## src/rtl/cpu_pkg.sv

```systemverilog
// Shared definitions for the LEGv8 data-memory path: FSM encoding, word width,
// error causes and the request classifier used at acceptance.
package cpu_pkg;

  localparam int WORD_W = 32;

  typedef enum logic [1:0] {
    IDLE = 2'd0,
    BUSY = 2'd1,
    DONE = 2'd2
  } state_e;

  typedef enum logic [1:0] {
    ERR_NONE     = 2'd0,
    ERR_ALIGN    = 2'd1,
    ERR_RANGE    = 2'd2,
    ERR_CONFLICT = 2'd3
  } err_cause_e;

  // Full 30-bit word-index compare so high address bits can never alias into range.
  function automatic err_cause_e classify(input logic        rd,
                                          input logic        wr,
                                          input logic [31:0] addr,
                                          input logic [31:0] depth);
    if (addr[1:0] != 2'b00) return ERR_ALIGN;
    if ({2'b00, addr[31:2]} >= depth) return ERR_RANGE;
    if (rd && wr) return ERR_CONFLICT;
    return ERR_NONE;
  endfunction

endpackage

```

## src/rtl/dmem_array.sv

```systemverilog
// Word array: synchronous write, combinational read, synchronous clear of every word.
// Clear has priority over a write on the same edge.
module dmem_array
  import cpu_pkg::*;
#(
  parameter int DEPTH = 64,
  parameter int AW    = 6
) (
  input  logic              clock,
  input  logic              clear_i,
  input  logic              we_i,
  input  logic [AW-1:0]     waddr_i,
  input  logic [WORD_W-1:0] wdata_i,
  input  logic [AW-1:0]     raddr_i,
  output logic [WORD_W-1:0] rdata_o,
  output logic [3:0]        led_o
);

  logic [WORD_W-1:0] mem_q [DEPTH];

  always_ff @(posedge clock) begin
    if (clear_i) begin
      for (int i = 0; i < DEPTH; i++) begin
        mem_q[i] <= '0;
      end
    end else if (we_i) begin
      mem_q[waddr_i] <= wdata_i;
    end
  end

  assign rdata_o = mem_q[raddr_i];
  assign led_o   = mem_q[0][3:0];

endmodule

```

## src/rtl/dmem_responder.sv

```systemverilog
// Multi-cycle LEGv8 data-memory responder: IDLE/BUSY/DONE FSM, one-cycle ready pulse, error flag.
// Optional load/store completion counters are built when DMEM_STATS_EN is defined.
module dmem_responder
  import cpu_pkg::*;
#(
  parameter int DEPTH   = 64,
  parameter int LATENCY = 2,
  parameter int AW      = 6
) (
  input  logic              clock,
  input  logic              reset,
  input  logic              memRead,
  input  logic              memWrite,
  input  logic [31:0]       addr,
  input  logic [31:0]       wdata,
  output logic [31:0]       rdata,
  output logic              ready,
  output logic              err,
  output logic [3:0]        mLED,
  output logic [15:0]       rdCount,
  output logic [15:0]       wrCount
);

  state_e            state_q, state_d;
  logic [3:0]        cnt_q, cnt_d;
  logic [AW-1:0]     idx_q, idx_d;
  logic [WORD_W-1:0] wdata_q, wdata_d;
  logic              wr_q, wr_d;
  err_cause_e        cause_q, cause_d;
  logic [3:0]        mled_q;

  logic [WORD_W-1:0] arr_rdata;
  logic [3:0]        arr_led;
  logic              done;
  logic              ok;
  logic              commit;

  always_ff @(posedge clock) begin
    if (reset) begin
      state_q <= IDLE;
      cnt_q   <= '0;
      idx_q   <= '0;
      wdata_q <= '0;
      wr_q    <= 1'b0;
      cause_q <= ERR_NONE;
      mled_q  <= '0;
    end else begin
      state_q <= state_d;
      cnt_q   <= cnt_d;
      idx_q   <= idx_d;
      wdata_q <= wdata_d;
      wr_q    <= wr_d;
      cause_q <= cause_d;
      mled_q  <= arr_led;
    end
  end

  // cnt_q holds the BUSY cycles still to run; the last one hands over to DONE.
  always_comb begin
    state_d = state_q;
    cnt_d   = cnt_q;
    idx_d   = idx_q;
    wdata_d = wdata_q;
    wr_d    = wr_q;
    cause_d = cause_q;
    case (state_q)
      IDLE: begin
        if (memRead || memWrite) begin
          idx_d   = addr[AW+1:2];
          wdata_d = wdata;
          wr_d    = memWrite;
          cause_d = classify(memRead, memWrite, addr, 32'(DEPTH));
          cnt_d   = 4'(LATENCY - 1);
          state_d = (LATENCY == 1) ? DONE : BUSY;
        end
      end
      BUSY: begin
        cnt_d = cnt_q - 4'd1;
        if (cnt_q == 4'd1) state_d = DONE;
      end
      DONE:    state_d = IDLE;
      default: state_d = IDLE;
    endcase
  end

  assign done   = (state_q == DONE);
  assign ok     = (cause_q == ERR_NONE);
  assign commit = done && ok && wr_q;

  dmem_array #(
    .DEPTH (DEPTH),
    .AW    (AW)
  ) u_array (
    .clock   (clock),
    .clear_i (reset),
    .we_i    (commit),
    .waddr_i (idx_q),
    .wdata_i (wdata_q),
    .raddr_i (idx_q),
    .rdata_o (arr_rdata),
    .led_o   (arr_led)
  );

  assign ready = done;
  assign err   = done && !ok;
  assign rdata = (done && ok) ? arr_rdata : '0;
  assign mLED  = mled_q;

`ifdef DMEM_STATS_EN
  logic [15:0] rd_cnt_q;
  logic [15:0] wr_cnt_q;

  always_ff @(posedge clock) begin
    if (reset) begin
      rd_cnt_q <= '0;
      wr_cnt_q <= '0;
    end else if (done && ok) begin
      if (wr_q) wr_cnt_q <= wr_cnt_q + 16'd1;
      else      rd_cnt_q <= rd_cnt_q + 16'd1;
    end
  end

  assign rdCount = rd_cnt_q;
  assign wrCount = wr_cnt_q;
`else
  assign rdCount = '0;
  assign wrCount = '0;
`endif

endmodule

```

## config.mk

```make
export PLATFORM = asap7
export DESIGN_NAME = dmem_responder
export DESIGN_NICKNAME = d
export VERILOG_FILES = /design/src/rtl/cpu_pkg.sv /design/src/rtl/dmem_array.sv /design/src/rtl/dmem_responder.sv
export SDC_FILE = /design/constraint.sdc
export NUM_CORES = 2
export LEC_CHECK = 0
export ABC_AREA = 1
export BUFFER_PORTS_ARGS = -buffer_cell BUFx4_ASAP7_75t_R
export CAP_MARGIN = 40
export CORE_ASPECT_RATIO = 0.9
export CORE_MARGIN = 0.75
export CORE_UTILIZATION = 57
export CORNER = BC
export CTS_CLUSTER_DIAMETER = 50
export CTS_CLUSTER_SIZE = 16
export DETAILED_ROUTE_END_ITERATION = 10
export GPL_TIMING_DRIVEN = 0
export PLACE_DENSITY = 0.83
export SYNTH_ARGS = -nofsm -noshare
export SYNTH_HDL_FRONTEND = slang
export SYNTH_HIERARCHICAL = 1
export SYNTH_MINIMUM_KEEP_SIZE = 0
export SYNTH_SLANG_ARGS = --single-unit
```

## constraint.sdc

```tcl
# times in ps, capacitances in fF
create_clock -name clock -period 240 [get_ports clock]
set_input_delay 12 -clock clock [delete_from_list [all_inputs] [get_ports clock]]
set_output_delay 12 -clock clock [all_outputs]
set_load 2 [all_outputs]
```

==> flow_summary.toml <==
[run_status]
status = "finished, violations left"
failed_checks = "setup timing"

[clocking]
h-tree-depth = 4
cts-root-buf = "BUFx16f"
clock_latency_ps = 103
tritoncts = "built"
cts_inserted_buffers = 157
cts_buffer_depth = 4
cts.clk_slew.worst_paths_ps = 13
cts_num_sinks = 2099

[floorplan]
die_w_microns = 55.07
design.die.area_sq_mm = 0.002738
pin_count = 138
core-area_sq_mm = 0.002574
die_height_microns = 49.72
rows = 178
initial_core_util = 0.5719

[timing]
max_slew.worst_pin.slew_ps = 185.1
clock_skew_ps = 11.59
fmax_ghz = 2.245
finalHoldViolCount = 0
final.min_clock_period_ps = 445.4
finalSetupViolCount = 2080
rsz0062_at_grt = "yes"
slew_headroom = 0.4216
slew_violations = 0
period_share = 1.856
layout_setup_ws_ps = -205.4
hold_ws_ps = 17.98
tns_ps = -96466

[place]
pre_cts_slack_ps = -106.1
place.gp.congestion = 0.8473
portBuffers = 105
dpl.hpwl_mm = 46.33

[layout]
nets = 12070
utilization = 0.6390
drive_gt1_frac = 0.1897
diodes = 0
area_delta_synth_final_pct = 11.73

[routing]
drt-initial-drc-count = 3609
wl_m2_mm = 14.95
drc = 0
routed-wl-m3_mm = 25.71
vias = 130000
m4_length_mm = 17.71
wl_per_cell_microns = 5.362
viasPerCell = 10.36
firstDrtPassIters = 8
antenna_left = 0
drt_wl_total_mm = 67.28

[power_and_ir_drop]
p_clk_frac = 0.390
p_comb_frac = 0.232
swShare = 0.3101
p_int_mw = 24.22
pwr-share-seq = 0.378
p_leak_nw = 975.0
totalPowerFinal_mw = 35.11
peakVddDrop_mv = 14.18
p_switching_mw = 10.89
powerDensity_mw_per_mm2 = 21340

[yosys]
synth-seq-area-share = 0.4157
synth.cell_area_sq_mm = 0.001472
yosysWarnings = 33
yosysUniqueCellTypes = 32
ys_ff_latch = 2099
synthesis.instances = 11220
syn_avg_cell_area_sq_um = 0.1312

[worst_setup_path]
critPathTopFamily = "buffers and inverters"
cp-start-kind = "flop"
critPathBufInv = 7
crit_arrival_ps = 433
cp.required_ps = 228
endpoint_kind = "output port"
critPathSlowestCell = "DFFHQNx1"
max_stage_delay_ps = 43
worstPathCellList = "INVx2 -> BUFx6f -> INVx4 -> BUFx6f -> BUFx6f -> BUFx6f -> OAI21x1 -> OAI21x1 -> NOR2x1 -> OAI21x1 -> AOI21x1 -> OAI21x1 -> NAND2x2 -> AND2x2 -> BUFx4"
worstPathMaxFanout = 10
worstSetupPathType = "flop to output port"

[global_route]
grt_pass1_wl_mm = 85.13
overflow = 0
grt_max_degree = 18
grt_pass1_vias = 104100
grt.total_usage = 0.2792

[job]
cap_violations = 0

[hold_path]
hp-class = "input port to flop"
## layout make-up
type                            count  area, sq um
Clock inverter                      6        1.604
Tap cell                          536        15.63
Inverter                         2116        92.85
Sequential cell                  2099        612.1
Clock buffer                      160        67.64
Timing Repair Buffer              598        53.87
Fill cell                       11260        929.3
Buffer                           1079        111.2
Tie cell                           32        1.400
Multi-Input combinational cell   5923        688.9
## flip-flops by register name, summed over array words and instances, names as in the netlist
register / count
cause_q: 2
cnt_q: 4
idx_q: 6
mLED: 4
state_q: 2
u_array/mem_q: 2048
wdata_q: 32
wr_q: 1
## logic make-up after synthesis
logic type | Yosys count | synth area share
buffers and inverters | 3198 | 0.1242
AO/OA/AOI/OAI | 4294 | 0.3625
AND/OR/NAND/NOR | 1629 | 0.09754
other | 1 | 0.00002971
flip-flops | 2099 | 0.4157
## layout by cell type, fill, tap and decap left out, types with 2 or more instances in the layout
master	count
NOR2x1	1273
AND2x4	47
BUFx24	142
AO22x1	2047
INVx4	2
AND3x1	9
TIELOx1	32
BUFx4	114
BUFx5	7
AOI211x1	299
BUFx3	325
BUFx2	825
AND2x2	57
BUFx6f	253
NAND2x1	81
OR4x1	3
NOR2x2	130
OA21x2	160
INVx2	12
INVx8	3
BUFx12f	60
AOI22x1	33
AND3x4	11
AO21x1	447
NAND2x2	11
OAI21x1	1111
BUFx16f	17
INVx1	2101
BUFx4f	88
AOI21x1	196
BUFx10	6
DFFHQNx2	2
NAND3x1	3
CKINVDCx12	2
DFFHQNx1	2097
## synthesized netlist by cell type, drive strengths merged
cell / instances / share of area
AO22: 2048 / 0.18
AOI211: 299 / 0.036
OR4: 3 / 0.00021
INV: 2116 / 0.063
BUF: 1082 / 0.061
TIELO: 1 / 0.000030
AOI21: 196 / 0.016
OA21: 160 / 0.011
AND2: 104 / 0.0062
AOI22: 33 / 0.0033
AO21: 447 / 0.027
NAND3: 3 / 0.00033
NOR2: 1403 / 0.083
OR5: 1 / 0.000079
NAND2: 92 / 0.0057
AND3: 21 / 0.0015
NOR3: 1 / 0.00011
OAI21: 1111 / 0.088
OR2: 1 / 0.000059
DFFHQN: 2099 / 0.42
## power groups by stage
stage	registers, mW	clock network (mW)	logic, mW
3_3_place_gp	13.7	0	6.87
2_1_floorplan	13.7	0	4.54
6_report	13.3	13.7	8.14
4_1_cts	13.3	13.4	7.35
3_5_place_dp	13.7	0	6.91
5_1_grt	13.3	13.8	7.82
## worst reg2reg max path: stages (launching register included)
cell and delay [ps]:
DFFHQNx2 44, INVx2 11, NOR2x2 11, AND3x4 29, AND2x4 20, AND3x4 23, AND3x4 26, BUFx6f 21
AND2x4 25, NOR2x2 29, BUFx6f 36, AO22x1 24
## routing by layer
metal,vias up,share of wire,track usage
M7,-,0.0038,0.008065
M6,87,0.026,0.01909
M2,66010,0.22,0.5056
M3,18820,0.38,0.4636
M5,1244,0.10,0.1592
M1,38720,-,-
M4,5088,0.26,0.2620
## worst paths after layout
kind | startpoint | end | slack, ps | depth (start not counted)
worst max register to register | state_q[0] | u_array/mem_q[27][26] | -68 | 11
worst min register to register | u_array/mem_q[1][2] | u_array/mem_q[1][2] | 44 | 2
worst min-delay path | wdata[14] | wdata_q[14] | 18 | 9
worst max-delay path | idx_q[0] | rdata[14] | -205 | 15
## per-stage QoR
stage	area, sq um	std cells
after floorplan	1483	11250
after global placement	1509	11890
after detailed placement	1510	11890
after CTS	1634	12520
after global routing	1645	12550
final	1645	12550
## timing repair
action | 4_1_cts | 5_1_grt
resized for setup | 641 | 163
pin swaps | 119 | 123
setup buffers | 75 | 25
gates cloned | 33 | 8
endpoints found under the setup margin | 2081 | 2079
hold endpoints to repair | 189 | 0
hold buffers | 351 | 0
No activity file was read; power rests on OpenSTA's default activity.
